`src/rtl/pipe_stage_elastic.sv`:
```
// Elastic multi-stage pipeline register with a valid/ready handshake.
// DEPTH register stages move a packed payload toward the output. Empty stages
// always load, so bubbles collapse while the output is stalled. A synchronous
// flush empties every stage, and a saturating counter records the cycles in
// which downstream was ready but no entry was available.
module pipe_stage_elastic #(
   parameter int unsigned       DATA_W  = 8,
   parameter int unsigned       DEPTH   = 2,
   parameter logic [DATA_W-1:0] CLR_VAL = '0,
   parameter int unsigned       CNT_W   = 16
) (
   input  logic                       clk,
   input  logic                       reset,
   input  logic                       flush,
   input  logic                       in_valid,
   output logic                       in_ready,
   input  logic [DATA_W-1:0]          in_data,
   output logic                       out_valid,
   input  logic                       out_ready,
   output logic [DATA_W-1:0]          out_data,
   output logic [$clog2(DEPTH+1)-1:0] occupancy,
   output logic [CNT_W-1:0]           bubble_cnt
);

   localparam int unsigned OCC_W = $clog2(DEPTH + 1);

   logic [DEPTH-1:0]  stageValid;
   logic [DATA_W-1:0] stageData [DEPTH];
   logic [DEPTH-1:0]  stageEn;
   logic [DEPTH-1:0]  srcValid;
   logic [DATA_W-1:0] srcData [DEPTH];
   logic              bubbleInc;

   // Enable chain from the output backward: a stage may load if it is empty
   // or the stage after it is moving.
   always_comb begin
      logic chain;
      stageEn = '0;
      chain   = !stageValid[DEPTH-1] || out_ready;
      for (int unsigned i = 0; i < DEPTH; i++) begin
         stageEn[DEPTH-1-i] = chain;
         if (i + 1 < DEPTH) begin
            chain = !stageValid[DEPTH-2-i] || chain;
         end
      end
   end

   // Source of each stage: the upstream port for stage 0, else the previous stage.
   always_comb begin
      srcValid    = '0;
      srcValid[0] = in_valid;
      srcData[0]  = in_data;
      for (int unsigned k = 1; k < DEPTH; k++) begin
         srcValid[k] = stageValid[k-1];
         srcData[k]  = stageData[k-1];
      end
   end

   // Stage registers: flush empties everything, otherwise enabled stages load
   // their source and empty slots carry CLR_VAL so inactive controls read clean.
   always_ff @(posedge clk or posedge reset) begin
      if (reset) begin
         stageValid <= '0;
         for (int unsigned k = 0; k < DEPTH; k++) begin
            stageData[k] <= CLR_VAL;
         end
      end else if (flush) begin
         stageValid <= '0;
         for (int unsigned k = 0; k < DEPTH; k++) begin
            stageData[k] <= CLR_VAL;
         end
      end else begin
         for (int unsigned k = 0; k < DEPTH; k++) begin
            if (stageEn[k]) begin
               stageValid[k] <= srcValid[k];
               stageData[k]  <= srcValid[k] ? srcData[k] : CLR_VAL;
            end
         end
      end
   end

   // Handshake outputs; flush blocks both transfers in its own cycle.
   always_comb begin
      in_ready  = stageEn[0] && !flush;
      out_valid = stageValid[DEPTH-1] && !flush;
      out_data  = stageData[DEPTH-1];
   end

   // Occupancy is the population count of the registered valid bits.
   always_comb begin
      occupancy = '0;
      for (int unsigned k = 0; k < DEPTH; k++) begin
         occupancy = occupancy + OCC_W'(stageValid[k]);
      end
   end

   assign bubbleInc = out_ready && !out_valid && !flush;

   // Saturating bubble counter, cleared only by reset.
   always_ff @(posedge clk or posedge reset) begin
      if (reset) begin
         bubble_cnt <= '0;
      end else if (bubbleInc && (bubble_cnt != '1)) begin
         bubble_cnt <= bubble_cnt + CNT_W'(1);
      end
   end

endmodule

```
`config.mk`:
```
export PLATFORM = asap7
export DESIGN_NAME = pipe_stage_elastic
export DESIGN_NICKNAME = d
export VERILOG_FILES = /design/src/rtl/pipe_stage_elastic.sv
export SDC_FILE = /design/constraint.sdc
export NUM_CORES = 1
export LEC_CHECK = 0
export BUFFER_PORTS_ARGS = -buffer_cell BUFx4_ASAP7_75t_R
export CELL_PAD_IN_SITES_DETAIL_PLACEMENT = 1
export CELL_PAD_IN_SITES_GLOBAL_PLACEMENT = 1
export CORE_MARGIN = 0.75
export CORE_UTILIZATION = 44
export CORNER = WC
export CTS_CLUSTER_SIZE = 12
export DETAILED_ROUTE_END_ITERATION = 6
export PLACE_DENSITY_LB_ADDON = 0.2
export SLEW_MARGIN = 5
export SYNTH_ARGS = -nofsm -noshare
export SYNTH_HDL_FRONTEND = slang
export SYNTH_SLANG_ARGS = --single-unit
```
`constraint.sdc`:
```
# times in ps, capacitances in fF
create_clock -name clk -period 480 [get_ports clk]
set_clock_uncertainty 15 [all_clocks]
set_input_delay 48 -clock clk [delete_from_list [all_inputs] [get_ports clk]]
set_output_delay 48 -clock clk [all_outputs]
set_load 10 [all_outputs]
```
`asap7_excerpts/config.mk`:
```
# Excerpt of asap7/config.mk
# The design's config.mk overrides what is set with ?=.
export DONT_USE_CELLS          = *x1p*_ASAP7* *xp*_ASAP7*
export DONT_USE_CELLS          += SDF* ICG*
export IO_PLACER_H             ?= M4
export IO_PLACER_V             ?= M5
export MIN_ROUTING_LAYER       ?= M2
export MIN_CLK_ROUTING_LAYER   ?= M4
export MAX_ROUTING_LAYER       ?= M7
```
`asap7_excerpts/tech.lef`:
```
# Excerpt of asap7/lef/asap7_tech_1x_201209.lef
LAYER M2
  TYPE ROUTING ;
  DIRECTION HORIZONTAL ;
  WIDTH 0.018 ;
  PITCH 0.045 0.036 ;
END M2
LAYER M3
  TYPE ROUTING ;
  DIRECTION VERTICAL ;
  PITCH 0.036 ;
  WIDTH 0.018 ;
END M3
LAYER M4
  TYPE ROUTING ;
  DIRECTION HORIZONTAL ;
  PITCH 0.048 ;
  WIDTH 0.024 ;
END M4
LAYER M5
  TYPE ROUTING ;
  DIRECTION VERTICAL ;
  PITCH 0.048 ;
  WIDTH 0.024 ;
END M5
LAYER M6
  TYPE ROUTING ;
  DIRECTION HORIZONTAL ;
  PITCH 0.064 ;
  WIDTH 0.032 ;
END M6
LAYER M7
  TYPE ROUTING ;
  DIRECTION VERTICAL ;
  PITCH 0.064 ;
  WIDTH 0.032 ;
  TYPE ROUTING ;
  DIRECTION VERTICAL ;
END M7
# Excerpt of asap7/lef/asap7sc7p5t_28_R_1x_220121a.lef
SITE asap7sc7p5t
  CLASS CORE ;
  SIZE 0.054 BY 0.270 ;
END asap7sc7p5t
```
`asap7_excerpts/setRC.tcl`:
```
# Excerpt of asap7/setRC.tcl
# kohm/um and fF/um, for estimates until the routed wires are extracted.
set_layer_rc -layer M2 -resistance 4.62311E-02 -capacitance 1.84542E-01
set_layer_rc -layer M3 -resistance 3.63251E-02 -capacitance 1.53955E-01
set_layer_rc -layer M4 -resistance 2.03083E-02 -capacitance 1.89434E-01
set_layer_rc -layer M5 -resistance 1.93005E-02 -capacitance 1.71593E-01
set_layer_rc -layer M6 -resistance 1.18619E-02 -capacitance 1.76146E-01
set_layer_rc -layer M7 -resistance 1.25311E-02 -capacitance 1.47030E-01
set_wire_rc -signal -resistance 3.23151E-02 -capacitance 1.73323E-01
set_wire_rc -clock -resistance 5.13971E-02 -capacitance 1.44549E-01
```
`asap7_excerpts/cells.lib`:
```
/* An excerpt, not the whole library; the values are those that the flow read. It holds, for a
   selection of cell families, the type with the most instances after synthesis (run 1). It also
   covers part of the worst setup path after layout (run 1). Some of that path's arcs have their
   delay table, with only the index points near the path's slews and loads. Of an arc's conditions,
   only those that set its delay on the path are kept. All files have the units and conditions of
   the first. Everything else is left out. */
/* asap7/lib/NLDM/asap7sc7p5t_INVBUF_RVT_SS_nldm_220122.lib.gz */
library (asap7sc7p5t_INVBUF_RVT_SS_nldm_211120) {
  delay_model : table_lookup;
  capacitive_load_unit (1,ff);
  leakage_power_unit : "1pW";
  time_unit : "1ps";
  voltage_unit : "1V";
  nom_temperature : 100;
  nom_voltage : 0.63;
  operating_conditions (PVT_0P63V_100C) {
    process : 1;
    temperature : 100;
    voltage : 0.63;
  }
  cell (BUFx2_ASAP7_75t_R) {
    area : 0.0729;
    leakage_power () {
      value : 1885.9;
    }
    pin (Y) {
      direction : output;
      function : "A";
    }
    pin (A) {
      direction : input;
      capacitance : 0.5065;
    }
  }
  cell (INVx1_ASAP7_75t_R) {
    area : 0.04374;
    leakage_power () {
      value : 707.158;
    }
    pin (Y) {
      direction : output;
      function : "!A";
    }
    pin (A) {
      direction : input;
      capacitance : 0.578766;
    }
  }
}
/* asap7/lib/NLDM/asap7sc7p5t_OA_RVT_SS_nldm_211120.lib.gz */
library (asap7sc7p5t_OA_RVT_SS_nldm_211120) {
  cell (OAI22x1_ASAP7_75t_R) {
    area : 0.1458;
    leakage_power () {
      value : 2409.13;
    }
    pin (Y) {
      direction : output;
      function : "(!A1 * !A2) + (!B1 * !B2)";
    }
    pin (A1) {
      direction : input;
      capacitance : 0.986373;
    }
    pin (A2) {
      direction : input;
      capacitance : 1.12479;
    }
    pin (B1) {
      direction : input;
      capacitance : 0.900174;
    }
    pin (B2) {
      direction : input;
      capacitance : 1.03847;
    }
  }
}
/* asap7/lib/NLDM/asap7sc7p5t_SEQ_RVT_SS_nldm_220123.lib */
library (asap7sc7p5t_SEQ_RVT_SS_nldm_220123) {
  lu_table_template (delay_template_7x7) {
    variable_1 : input_net_transition;
    variable_2 : total_output_net_capacitance;
  }
  cell (DFFASRHQNx1_ASAP7_75t_R) {
    area : 0.37908;
    leakage_power () {
      value : 4004.39;
    }
    pin (QN) {
      direction : output;
      function : "IQN";
      timing () {
        related_pin : "CLK";
        timing_sense : non_unate;
        timing_type : rising_edge;
        cell_fall (delay_template_7x7) {
          index_1 ("40, 80");
          index_2 ("2.88, 5.76, 11.52");
          values ( \
            "116.347, 136.878, 169.595", \
            "127.4, 147.952, 180.674" \
          );
        }
      }
    }
    pin (CLK) {
      direction : input;
      capacitance : 0.433982;
    }
    pin (D) {
      direction : input;
      capacitance : 0.527811;
    }
    pin (RESETN) {
      direction : input;
      capacitance : 0.704025;
    }
    pin (SETN) {
      direction : input;
      capacitance : 1.02641;
    }
    ff (IQN,IQNN) {
      clear : "!SETN";
      clocked_on : "CLK";
      next_state : "!D";
      preset : "!RESETN";
    }
  }
}
/* asap7/lib/NLDM/asap7sc7p5t_SIMPLE_RVT_SS_nldm_211120.lib.gz */
library (asap7sc7p5t_SIMPLE_RVT_SS_nldm_211120) {
  lu_table_template (delay_template_7x7_x1) {
    variable_1 : input_net_transition;
    variable_2 : total_output_net_capacitance;
  }
  cell (OR3x1_ASAP7_75t_R) {
    area : 0.08748;
    leakage_power () {
      value : 1201.74;
    }
    pin (Y) {
      direction : output;
      function : "(A) + (B) + (C)";
    }
    pin (A) {
      direction : input;
      capacitance : 0.549179;
    }
    pin (B) {
      direction : input;
      capacitance : 0.510903;
    }
    pin (C) {
      direction : input;
      capacitance : 0.511424;
    }
  }
  cell (OR4x1_ASAP7_75t_R) {
    area : 0.10206;
    pin (Y) {
      direction : output;
      function : "(A) + (B) + (C) + (D)";
      timing () {
        related_pin : "D";
        timing_sense : positive_unate;
        timing_type : combinational;
        cell_fall (delay_template_7x7_x1) {
          index_1 ("10, 20, 40, 80");
          index_2 ("2.88, 5.76");
          values ( \
            "74.318, 91.0416", \
            "76.118, 92.8381", \
            "79.3043, 96.0238", \
            "84.9038, 101.72" \
          );
        }
      }
    }
    pin (A) {
      direction : input;
      capacitance : 0.553988;
    }
    pin (B) {
      direction : input;
      capacitance : 0.50988;
    }
    pin (C) {
      direction : input;
      capacitance : 0.505853;
    }
    pin (D) {
      direction : input;
      capacitance : 0.524946;
    }
  }
  cell (OR5x1_ASAP7_75t_R) {
    area : 0.11664;
    pin (Y) {
      direction : output;
      function : "(A) + (B) + (C) + (D) + (E)";
      timing () {
        related_pin : "C";
        timing_sense : positive_unate;
        timing_type : combinational;
        cell_fall (delay_template_7x7_x1) {
          index_1 ("40, 80");
          index_2 ("0.72, 1.44");
          values ( \
            "73.5133, 80.5999", \
            "80.0134, 87.1486" \
          );
        }
      }
      timing () {
        related_pin : "D";
        timing_sense : positive_unate;
        timing_type : combinational;
        cell_fall (delay_template_7x7_x1) {
          index_1 ("40, 80");
          index_2 ("0.72, 1.44, 2.88");
          values ( \
            "75.9131, 82.9926, 94.1743", \
            "81.584, 88.6694, 99.8168" \
          );
        }
      }
    }
    pin (A) {
      direction : input;
      capacitance : 0.483058;
    }
    pin (B) {
      direction : input;
      capacitance : 0.434739;
    }
    pin (C) {
      direction : input;
      capacitance : 0.433194;
    }
    pin (D) {
      direction : input;
      capacitance : 0.434474;
    }
    pin (E) {
      direction : input;
      capacitance : 0.47167;
    }
  }
  cell (XNOR2x1_ASAP7_75t_R) {
    area : 0.17496;
    pin (Y) {
      direction : output;
      function : "(A * B) + (!A * !B)";
      timing () {
        related_pin : "B";
        timing_sense : negative_unate;
        timing_type : combinational;
        when : "!A";
        cell_rise (delay_template_7x7_x1) {
          index_1 ("20, 40");
          index_2 ("0.72, 1.44, 2.88");
          values ( \
            "18.6137, 23.3377, 32.6307", \
            "22.6811, 28.1263, 37.6479" \
          );
        }
      }
    }
    pin (A) {
      direction : input;
      capacitance : 1.3931;
    }
    pin (B) {
      direction : input;
      capacitance : 1.40192;
    }
  }
}
```
* Word level (Yosys, flattened, before mapping) *
Cells that the tools add are included.

word-level totals
  bits of input ports = 13
  word-level logic and storage cells = 29
  output and inout port bits = 28
  register bits = 34

operators by class
  mux-type cells = 8
  equal/unequal tests = 1
  $add $sub $neg = 2
  reduce and logical (&&, ||, !) cells = 13

operator list
  operator                 count
  $mux W8                  4
  $add A16 B1 Y16 const B  1
  $mux W16                 1
  $ne A16 B16 Y1 const B   1
  $logic_and A1 B1 Y1      5
  $logic_not A1 Y1         4
  $reduce_bool A2 Y1       2
  $add A1 B1 Y2            1
  $logic_or A1 B1 Y1       2
  $mux W1                  2
  $mux W2                  1

* Longest topological paths before layout *
Gate-level depths: netlist (run 1).

  depth in word-level cells = 6
  gate-level depth with buffers = 6
  mapped depth without buffers = 4

* Worst setup path before layout (run 1) *
No wires, ideal clock.

  path type = register -> register
  start = reg bubble_cnt[3]
  end = reg bubble_cnt[10]
  setup time = 42.0 ps
  clock period less this slack = 436.5 ps
  stages on the path, launching flop included = 5
  data required time = 423.0 ps
  arrival = 379.6 ps
  path buffers = 0
  path slack = 43.5 ps
  cell sequence = DFFASRHQNx1 -> OR5x1 -> OR4x1 -> OR5x1 -> XNOR2x1

on the way
  cells in the longest elaborated chain, start to end = 2
  elaborated cells on any way between the ends = 3
  those cells by class = add/sub (1); eq/ne (1); reduce/logical (1)

RTL lines
  element                                                  line  RTL
  start, declared                                          22    output logic [CNT_W-1:0] bubble_cnt
  start signal, assigned                                   104   bubble_cnt <= bubble_cnt + CNT_W'(1);
  branches (longest 2 deep; another with $add A16 B1 Y16)  -

Parallel ways; which one is timed is not known.
A chain may end at the register's enable or synchronous reset.

* Worst setup path in the final report (run 1) *
  start = reg bubble_cnt[2]
  end = reg bubble_cnt[10]

Same word-level chain as after synthesis.

* Cells and area after synthesis (run 1), for the excerpt's cell types *
cells by type
  library cell      count  area of all instances (µm²)
  INVx1             39     1.706
  DFFASRHQNx1       34     12.889
  BUFx2             13     0.948
  OR3x1             9      0.787
  OAI22x1           8      1.166
  OR4x1             7      0.714
  OR5x1             6      0.700
  XNOR2x1           5      0.875
  other types (16)  42     4.826
  all cells         163    24.611

* Slew, load and delay along the final worst setup path (run 1) *
Loads are pin plus wire capacitance. Wire resistance can move a delay away from a plain table lookup.

launch
  path type = register -> register
  launch clock arrival = 78.0 ps

arcs
  library cell  pins     edges       wire delay to the input (ps)  slew at the input (ps)  fanout  output load (fF)  cell delay (ps)
  DFFASRHQNx1   CLK->QN  rise->fall  0.0                           52.1                    5       3.89              126.6
  OR5x1         C->Y     fall->fall  0.5                           71.9                    2       1.40              85.4
  OR4x1         D->Y     fall->fall  0.1                           34.0                    7       5.14              90.8
  OR5x1         D->Y     fall->fall  1.3                           69.9                    1       1.57              88.2
  XNOR2x1       B->Y     fall->rise  0.1                           36.0                    1       0.62              21.1

end of the path
  arrival = 492.1 ps
  data required time = 516.2 ps
  path slack = 24.1 ps

==> impl_metrics.env, run 1 <==
export IMPL_synth_area_leaders="DFFASRHQNx1, INVx1, OAI22x1"
export IMPL_vdd_drop_max_uv=1250
export IMPL_yosys_area_top_type="DFFASRHQNx1"
export IMPL_period_minus_slack_ps=456
export IMPL_reg2reg_slack_ps=24
export IMPL_clock_sinks=34
export IMPL_crit_path_start_kind="register"
export IMPL_drt_pre_antenna_iters=2
export IMPL_core_area_sq_um=54.3
export IMPL_timing_fmax_ghz=2.19
export IMPL_synthSimpleGateAreaFrac=0.166
export IMPL_start_util=0.453
export IMPL_synth_area_sq_um=24.6
export IMPL_die_h_microns=8.98
export IMPL_cts_tree="done"
export IMPL_drt_iter0_markers=25
export IMPL_cp_max_fo=7
export IMPL_layout_common_cells="BUFx4, INVx1, DFFASRHQNx1, TIEHIx1, BUFx2"
export IMPL_required_ps=516
export IMPL_gp_congestion=0.535
export IMPL_cts_made_buffers=5
export IMPL_via_count=1827
export IMPL_use_m4=0.0336
export IMPL_seqCellArea_sq_um=12.9
export IMPL_n_fill_cell=405
export IMPL_synthAdderAreaFrac=0
export IMPL_root_buffer="BUFx2"
export IMPL_finalHoldViolCount=0
export IMPL_outcome="finished, final reports clean"
export IMPL_grt_use_m3=0.182
export IMPL_slew_viol_final=0
export IMPL_avgSynthCellArea_sq_um=0.151
export IMPL_synth_comb_area_leader="simple AND/OR/NAND/NOR gates"
export IMPL_cp_arrival_ps=492
export IMPL_fin_area_sq_um=33.0
export IMPL_cp_end_kind="register"
export IMPL_final_nets=265
export IMPL_dieArea_sq_um=80.6
export IMPL_drive_above_1_share=0.348
export IMPL_r2r_start="bubble_cnt[2]$_DFFE_PP0P_"
export IMPL_seqPwrFrac=0.345
export IMPL_tns_ps=0
export IMPL_dp_hpwl_microns=378
export IMPL_ios=41
export IMPL_ant_nets=0
export IMPL_wl_per_cell_microns=1.64
export IMPL_synth_top_cell_area_share=0.524
export IMPL_die_w_microns=8.98
export IMPL_drc=0
export IMPL_clk_pin_slew_worst_paths_ps=52
export IMPL_rsz0062_at_grt="no"
export IMPL_clk_latency_ps=79
export IMPL_multi_input_area_sq_um=8.94
export IMPL_min_from="out_ready"
export IMPL_cts_resized=0
export IMPL_tightest_slew_ps=227
export IMPL_grt_usage=0.0850
export IMPL_area_growth_pct=34.0
export IMPL_p_per_area_nw_per_um2=6310
export IMPL_final_period_utilization=0.950
export IMPL_grt_pass1_wl_microns=852
export IMPL_intPower_mw=0.110
export IMPL_grt_ovfl_total=0
export IMPL_path_class="reg2reg"
export IMPL_hold_end="stageValid[1]$_DFFE_PP0P_"
export IMPL_ys_seq_elements=34
export IMPL_rr_worst_depth=4
export IMPL_yosys_warnings=1
export IMPL_via_per_inst=5.95
export IMPL_final_common_cell="BUFx4"
export IMPL_grt_pass1_vias=1880
export IMPL_netlist_instances=163
export IMPL_swShare=0.469
export IMPL_postPlaceCellArea_sq_um=31.1
export IMPL_grt_use_m2=0.174
export IMPL_clock_path_buffers=2
export IMPL_io_buffers=40
export IMPL_grt_max_degree=35
export IMPL_num_rows=27
export IMPL_synth_xor_area_frac=0.0746
export IMPL_ys_types=24
export IMPL_synth_compound_area_share=0.123
export IMPL_synth_seq_area_share=0.524
export IMPL_setup_viol=0
export IMPL_globalRoute_busiestLayer="M3"
export IMPL_max_cap_violations=0
export IMPL_leakage_nw=326
export IMPL_diodes=0
export IMPL_pwr_share_comb=0.488
export IMPL_wirelength_microns=503
export IMPL_relSlewSlack=0.292
export IMPL_hold_depth=3
export IMPL_p_clk_frac=0.167
export IMPL_hp_class="in2reg"
export IMPL_htree_num_levels=2
export IMPL_timing_rr_end="bubble_cnt[10]$_DFFE_PP0P_"
export IMPL_p_sw_mw=0.0975
## metrics by stage
stage / setup WS [ps] / power, mW / hold slack, ps / util / instances
6_report: 24.1 / 0.208 / 7.14 / 0.607 / 307
2_1_floorplan: 43.5 / 0.144 / 43.8 / - / 196
4_1_cts: 23.8 / 0.209 / 5.71 / 0.607 / 307
3_5_place_dp: 34.4 / 0.173 / 69.4 / 0.573 / 282
3_3_place_gp: 48.0 / 0.171 / 67.5 / 0.573 / 282
5_1_grt: 8.23 / 0.216 / 2.67 / 0.607 / 307
## power groups by stage
stage                     combinational (mW)  sequential, mW  clock, mW
after floorplan                       0.0702          0.0743          0
after global placement                0.0985          0.0726          0
after detailed placement              0.0997          0.0730          0
after CTS                              0.102          0.0716     0.0354
after global routing                   0.105          0.0728     0.0379
final                                  0.101          0.0718     0.0348
## cells in the mapped netlist, drive strengths merged
cell       instances
AO32               8
NOR2               7
OR2                2
NOR3               2
OAI22              8
INV               39
XOR2               1
AOI22              2
AO21               1
OR3                9
TIEHI              1
OA21               3
OR4               11
OR5                6
DFFASRHQN         34
AND4               1
AND5               1
XNOR2             10
BUF               14
OAI21              2
AND2               1
## what timing repair did
| item | in CTS | in global routing |
|---|---|---|
| hold endpoints to repair | 10 | 0 |
| setup buffers | 0 | 0 |
| hold buffers | 17 | 0 |
## metal layers
layer / vias to the layer above / part of all wire / routed length (microns)
M1: 677 / - / -
M2: 1020 / 0.36 / 179
M3: 100 / 0.53 / 266
M4: 30 / 0.085 / 43
M5: 0 / 0.026 / 13
M6: 0 / 0 / 0
M7: - / 0 / 0
## critical path, cell delays in order, from the launching register on
cell and delay, ps:
DFFASRHQNx1 127, OR5x1 85, OR4x1 91, OR5x1 88, XNOR2x1 21
## kinds of logic (layout without fill, tap and decap cells)
family          after synthesis  in the layout
xor+xnor                     11             11
simple gates                 40             40
compound gates               24             24
buf+inv                      53            110
other cells                   1             34
flops                        34             34
## worst max path at each step
stage | slack [ps] | to | startpoint
2_1_floorplan | 43 | bubble_cnt[10]$_DFFE_PP0P_ | bubble_cnt[3]$_DFFE_PP0P_
3_3_place_gp | 48 | bubble_cnt[10]$_DFFE_PP0P_ | bubble_cnt[2]$_DFFE_PP0P_
3_5_place_dp | 34 | bubble_cnt[10]$_DFFE_PP0P_ | bubble_cnt[2]$_DFFE_PP0P_
4_1_cts | 24 | in_ready | stageValid[1]$_DFFE_PP0P_
5_1_grt | 8 | in_ready | stageValid[1]$_DFFE_PP0P_
6_report | 24 | bubble_cnt[10]$_DFFE_PP0P_ | bubble_cnt[2]$_DFFE_PP0P_
## final cells by class
class	count	area share
tie cells	34	0.0451
clock buffers	5	0.0111
flip-flops and latches	34	0.391
repair buffers	63	0.175
clock inverters	3	0.00752
inverters	39	0.0522
well taps	54	0.0477
multi-input cells	75	0.271
## registers in the layout (all words and copies together) (netlist names)
signal / cells
out_data: 8
stageValid: 2
srcData: 8
bubble_cnt: 16
Power figures use the tool's default switching activity.
==> run 2, diff against run 1 <==
--- a/config.mk
+++ b/config.mk
@@ -13,7 +13,8 @@
 export CORNER = WC
 export CTS_CLUSTER_SIZE = 12
 export DETAILED_ROUTE_END_ITERATION = 6
-export PLACE_DENSITY_LB_ADDON = 0.2
+export PLACE_DENSITY_LB_ADDON = 0.25
+export SKIP_CTS_REPAIR_TIMING = 1
 export SLEW_MARGIN = 5
 export SYNTH_ARGS = -nofsm -noshare
 export SYNTH_HDL_FRONTEND = slang
==> run 2 against run 1 <==
  * Clock power fell by 3%
  * Final area rose by 0.13%
  * Via count fell by 1.4%
  * Global-route usage fell by 0.98 points
  * Sequential share of layout area fell by 0.052 points
  * Sequential power fell by 0.6%
==> impl_metrics.env, run 2 (same netlist as run 1, synthesis figures left out) <==
export IMPL_outcome="finished, final reports clean"
export IMPL_rr_worst_depth=4
export IMPL_die_w_microns=8.98
export IMPL_reg2reg_slack_ps=48
export IMPL_htree_num_levels=2
export IMPL_max_cap_violations=0
export IMPL_finalHoldViolCount=0
export IMPL_start_util=0.453
export IMPL_clock_sinks=34
export IMPL_hp_class="in2reg"
export IMPL_final_period_utilization=0.950
export IMPL_drive_above_1_share=0.350
export IMPL_drt_iter0_markers=30
export IMPL_required_ps=417
export IMPL_clk_latency_ps=77
export IMPL_io_buffers=40
export IMPL_num_rows=27
export IMPL_ant_nets=0
export IMPL_area_growth_pct=34.2
export IMPL_clk_pin_slew_worst_paths_ps=50
export IMPL_top_register="bubble_cnt"
export IMPL_critPathCapture="in_ready"
export IMPL_wirelength_microns=475
export IMPL_tightest_slew_ps=232
export IMPL_p_per_area_nw_per_um2=6220
export IMPL_cp_arrival_ps=393
export IMPL_setup_viol=0
export IMPL_dp_hpwl_microns=341
export IMPL_multi_input_area_sq_um=8.94
export IMPL_timing_fmax_ghz=2.19
export IMPL_root_buffer="BUFx2"
export IMPL_cts_tree="done"
export IMPL_seqCellArea_sq_um=12.9
export IMPL_cts_made_buffers=5
export IMPL_r2r_start="bubble_cnt[4]$_DFFE_PP0P_"
export IMPL_slew_viol_final=0
export IMPL_via_count=1801
export IMPL_grt_pass1_vias=1711
export IMPL_final_common_cell="BUFx4"
export IMPL_largest_register_ffs=16
export IMPL_rsz0062_at_grt="no"
export IMPL_clock_path_buffers=2
export IMPL_layout_common_cells="BUFx4, INVx1, DFFASRHQNx1, TIEHIx1, BUFx2"
export IMPL_grt_pass1_wl_microns=755
export IMPL_ios=41
export IMPL_dieArea_sq_um=80.6
export IMPL_die_h_microns=8.98
export IMPL_diodes=0
export IMPL_final_nets=266
export IMPL_drt_pre_antenna_iters=2
export IMPL_cp_max_fo=10
export IMPL_fin_ws_ps=24.0
export IMPL_grt_usage=0.0752
export IMPL_cp_end_kind="output port"
export IMPL_drc=0
export IMPL_crit_path_start_kind="register"
export IMPL_grt_ovfl_total=0
export IMPL_vdd_drop_max_uv=1410
export IMPL_relSlewSlack=0.274
export IMPL_gp_congestion=0.520
export IMPL_via_per_inst=5.85
export IMPL_grt_max_degree=35
export IMPL_leakage_nw=327
export IMPL_crit_start="stageValid[1]$_DFFE_PP0P_"
export IMPL_period_minus_slack_ps=456
export IMPL_wl_per_cell_microns=1.54
export IMPL_path_class="reg2out"
export IMPL_tns_ps=0
export IMPL_n_fill_cell=404
export IMPL_timing_rr_end="bubble_cnt[6]$_DFFE_PP0P_"
export IMPL_pre_cts_ws_ps=50.5
export IMPL_core_area_sq_um=54.3
[run 2: cell count changes in the layout (fill, tap and decap cells not counted), sizes merged]
| cell | previous run | this run |
|---|---|---|
| INV | 42 | 40 |
| BUF | 68 | 71 |
[run 2: metal layers]
layer / track usage / wire length [microns] / vias to the layer above
M1: - / - / 678
M2: 0.164 / 181 / 999
M3: 0.145 / 235 / 97
M4: 0.0299 / 34 / 27
M5: 0.0314 / 23 / 0
M6: 0 / 0 / 0
M7: 0 / 0 / -
[run 2: power by group]
group	switching [mW]	internal, mW
sequential	0.00943	0.0619
clock	0.0214	0.0122
combinational	0.0629	0.0375
[run 2: worst min path at each step]
stage / from / slack [ps] / to / cells after the start
after floorplan: in_valid / 44 / stageValid[0]$_DFFE_PP0P_ / 1
after global placement: srcData[6]$_DFFE_PP0P_ / 67 / out_data[6]$_DFFE_PP0P_ / 1
after detailed placement: srcData[6]$_DFFE_PP0P_ / 68 / out_data[6]$_DFFE_PP0P_ / 1
after CTS: flush / -23 / stageValid[1]$_DFFE_PP0P_ / 2
after global routing: out_ready / 7 / stageValid[1]$_DFFE_PP0P_ / 3
final: out_ready / 11 / stageValid[1]$_DFFE_PP0P_ / 3
[run 2: area by class of cell]
type	instances	area share
clock buffer	7	0.0155
clock inverter	1	0.00221
inverter	39	0.0521
multi-input combinational	75	0.271
sequential	34	0.390
tap	54	0.0477
tie	34	0.0450
timing repair buffer	64	0.177
[run 2: critical path, stage by stage (launching register included)]
cell and delay [ps]:
DFFASRHQNx1 104, BUFx2 53, OR3x1 47, AND2x2 46
BUFx4 64
[run 2: stage by stage]
stage	area (sq um)	hold WS (ps)	util	total power, mW	std cells
after floorplan	26.1	43.8	-	0.144	196
after global placement	31.2	67.1	0.574	0.171	283
after detailed placement	31.2	68.4	0.574	0.172	283
after CTS	31.8	-23.1	0.585	0.205	291
after global routing	33.0	7.44	0.608	0.213	308
final	33.0	11.2	0.608	0.206	308
==> run 3, diff against run 2 <==
--- a/config.mk
+++ b/config.mk
@@ -8,6 +8,7 @@
 export BUFFER_PORTS_ARGS = -buffer_cell BUFx4_ASAP7_75t_R
 export CELL_PAD_IN_SITES_DETAIL_PLACEMENT = 1
 export CELL_PAD_IN_SITES_GLOBAL_PLACEMENT = 1
+export CORE_ASPECT_RATIO = 1.75
 export CORE_MARGIN = 0.75
 export CORE_UTILIZATION = 44
 export CORNER = WC
==> run 3 against run 2 <==
  * Wire length up 3.6%
  * Flip-flop and latch count is the same
  * Worst hold slack improved by 2.8 ps
  * Maximum frequency increased by 0.88%
  * Critical endpoint unchanged
  * Largest power group unchanged
  * Highest routed layer unchanged
==> impl_metrics.env, run 3 (same netlist as run 1, synthesis figures left out) <==
export IMPL_crit_path_start_kind="register"
export IMPL_drt_iter0_markers=44
export IMPL_cp_max_fo=10
export IMPL_die_w_microns=7.15
export IMPL_clk_pin_slew_worst_paths_ps=49
export IMPL_grt_ovfl_total=0
export IMPL_period_minus_slack_ps=452
export IMPL_required_ps=417
export IMPL_via_per_inst=5.37
export IMPL_final_period_utilization=0.942
export IMPL_cts_tree="done"
export IMPL_area_growth_pct=35.8
export IMPL_slowest_delay_ps=102
export IMPL_drc=0
export IMPL_p_per_area_nw_per_um2=6400
export IMPL_final_nets=261
export IMPL_m2_length_microns=162
export IMPL_wl_m4_microns=31
export IMPL_n_fill_cell=402
export IMPL_grt_pass1_wl_microns=816
export IMPL_multi_input_area_sq_um=8.94
export IMPL_ios=41
export IMPL_die_h_microns=11.4
export IMPL_setup_viol=0
export IMPL_top_register="bubble_cnt"
export IMPL_cp_arrival_ps=389
export IMPL_layout_common_cells="BUFx4, INVx1, DFFASRHQNx1, TIEHIx1, BUFx2"
export IMPL_crit_chain="BUFx2 -> OR3x1 -> AND2x2 -> BUFx4"
export IMPL_leakage_nw=325
export IMPL_wl_per_cell_microns=1.53
export IMPL_drt_pre_antenna_iters=4
export IMPL_grt_usage=0.0797
export IMPL_num_rows=36
export IMPL_ant_nets=0
export IMPL_power_mw=0.214
export IMPL_tightest_slew_ps=229
export IMPL_wirelength_microns=492
export IMPL_hold_slack_ps=14.0
export IMPL_dieArea_sq_um=81.5
export IMPL_core_area_sq_um=54.6
export IMPL_io_buffers=40
export IMPL_dp_hpwl_microns=385
export IMPL_largest_register_ffs=16
export IMPL_hp_class="in2async"
export IMPL_grt_max_degree=35
export IMPL_final_common_cell="BUFx4"
export IMPL_timing_fmax_ghz=2.21
export IMPL_clock_sinks=34
export IMPL_htree_num_levels=2
export IMPL_clock_path_buffers=2
export IMPL_rsz0062_at_grt="no"
export IMPL_diodes=0
export IMPL_root_buffer="BUFx2"
export IMPL_drive_above_1_share=0.337
export IMPL_start_util=0.451
export IMPL_clk_latency_ps=76
export IMPL_finalHoldViolCount=0
export IMPL_relSlewSlack=0.286
export IMPL_slew_viol_final=0
export IMPL_via_count=1725
export IMPL_path_class="reg2out"
export IMPL_reg2reg_slack_ps=33
export IMPL_vdd_drop_max_uv=3390
export IMPL_crit_slowest_cell="DFFASRHQNx1"
export IMPL_gp_congestion=0.493
export IMPL_outcome="finished, final reports clean"
export IMPL_cp_end_kind="output port"
export IMPL_top_layer="M5"
export IMPL_max_cap_violations=0
export IMPL_grt_pass1_vias=1743
export IMPL_cts_made_buffers=5
export IMPL_seqCellArea_sq_um=12.9
export IMPL_tns_ps=0
export IMPL_m3_length_microns=280
-- run 3: path summary, 6_finish.rpt --
check / start / to / cells past startpoint
max reg2reg: bubble_cnt[0]$_DFFE_PP0P_ / bubble_cnt[10]$_DFFE_PP0P_ / 4
max: stageValid[1]$_DFFE_PP0P_ / in_ready / 4
min in group clk: in_data[5] / srcData[5]$_DFFE_PP0P_ / 3
min reg2reg: srcData[2]$_DFFE_PP0P_ / out_data[2]$_DFFE_PP0P_ / 1
max in group asynchronous: reset / out_data[0]$_DFFE_PP0P_ / 2
min: reset / bubble_cnt[6]$_DFFE_PP0P_ / 2
-- run 3: layout make-up --
| class | count | share of cell area |
|---|---|---|
| tie | 34 | 0.0445 |
| inverter | 39 | 0.0515 |
| tap | 72 | 0.0628 |
| sequential | 34 | 0.386 |
| clock buffer | 8 | 0.0244 |
| timing repair buffer | 59 | 0.164 |
| multi-input combinational | 75 | 0.267 |
-- run 3: metrics by stage --
| step | area, sq um | utilization | setup slack, ps | cells |
|---|---|---|---|---|
| final | 33.4 | 0.612 | 28.0 | 321 |
| after floorplan | 26.1 | - | 43.5 | 196 |
| after CTS | 32.4 | 0.593 | 25.0 | 307 |
| after detailed placement | 31.6 | 0.579 | 42.2 | 299 |
| after global routing | 33.4 | 0.612 | 14.2 | 321 |
| after global placement | 31.6 | 0.579 | 49.4 | 299 |
-- run 3: worst max-delay path: cells and delay by family (launching register included) --
| family | cells | cell delay, ps |
|---|---|---|
| DFF | 1 | 102 |
| and+or+nand+nor | 2 | 93 |
| buffers and inverters | 2 | 116 |
-- run 3: per-layer routing --
layer / up-vias / track usage
M7: - / 0
M6: 0 / 0
M5: 0 / 0.0280
M4: 24 / 0.0304
M3: 90 / 0.183
M2: 945 / 0.144
M1: 666 / -
-- run 3: report_power, final --
group	leakage (nW)	switching, mW	internal, mW
logic	239	0.0611	0.0360
clock network	13.2	0.0212	0.0222
registers	72.8	0.0111	0.0619
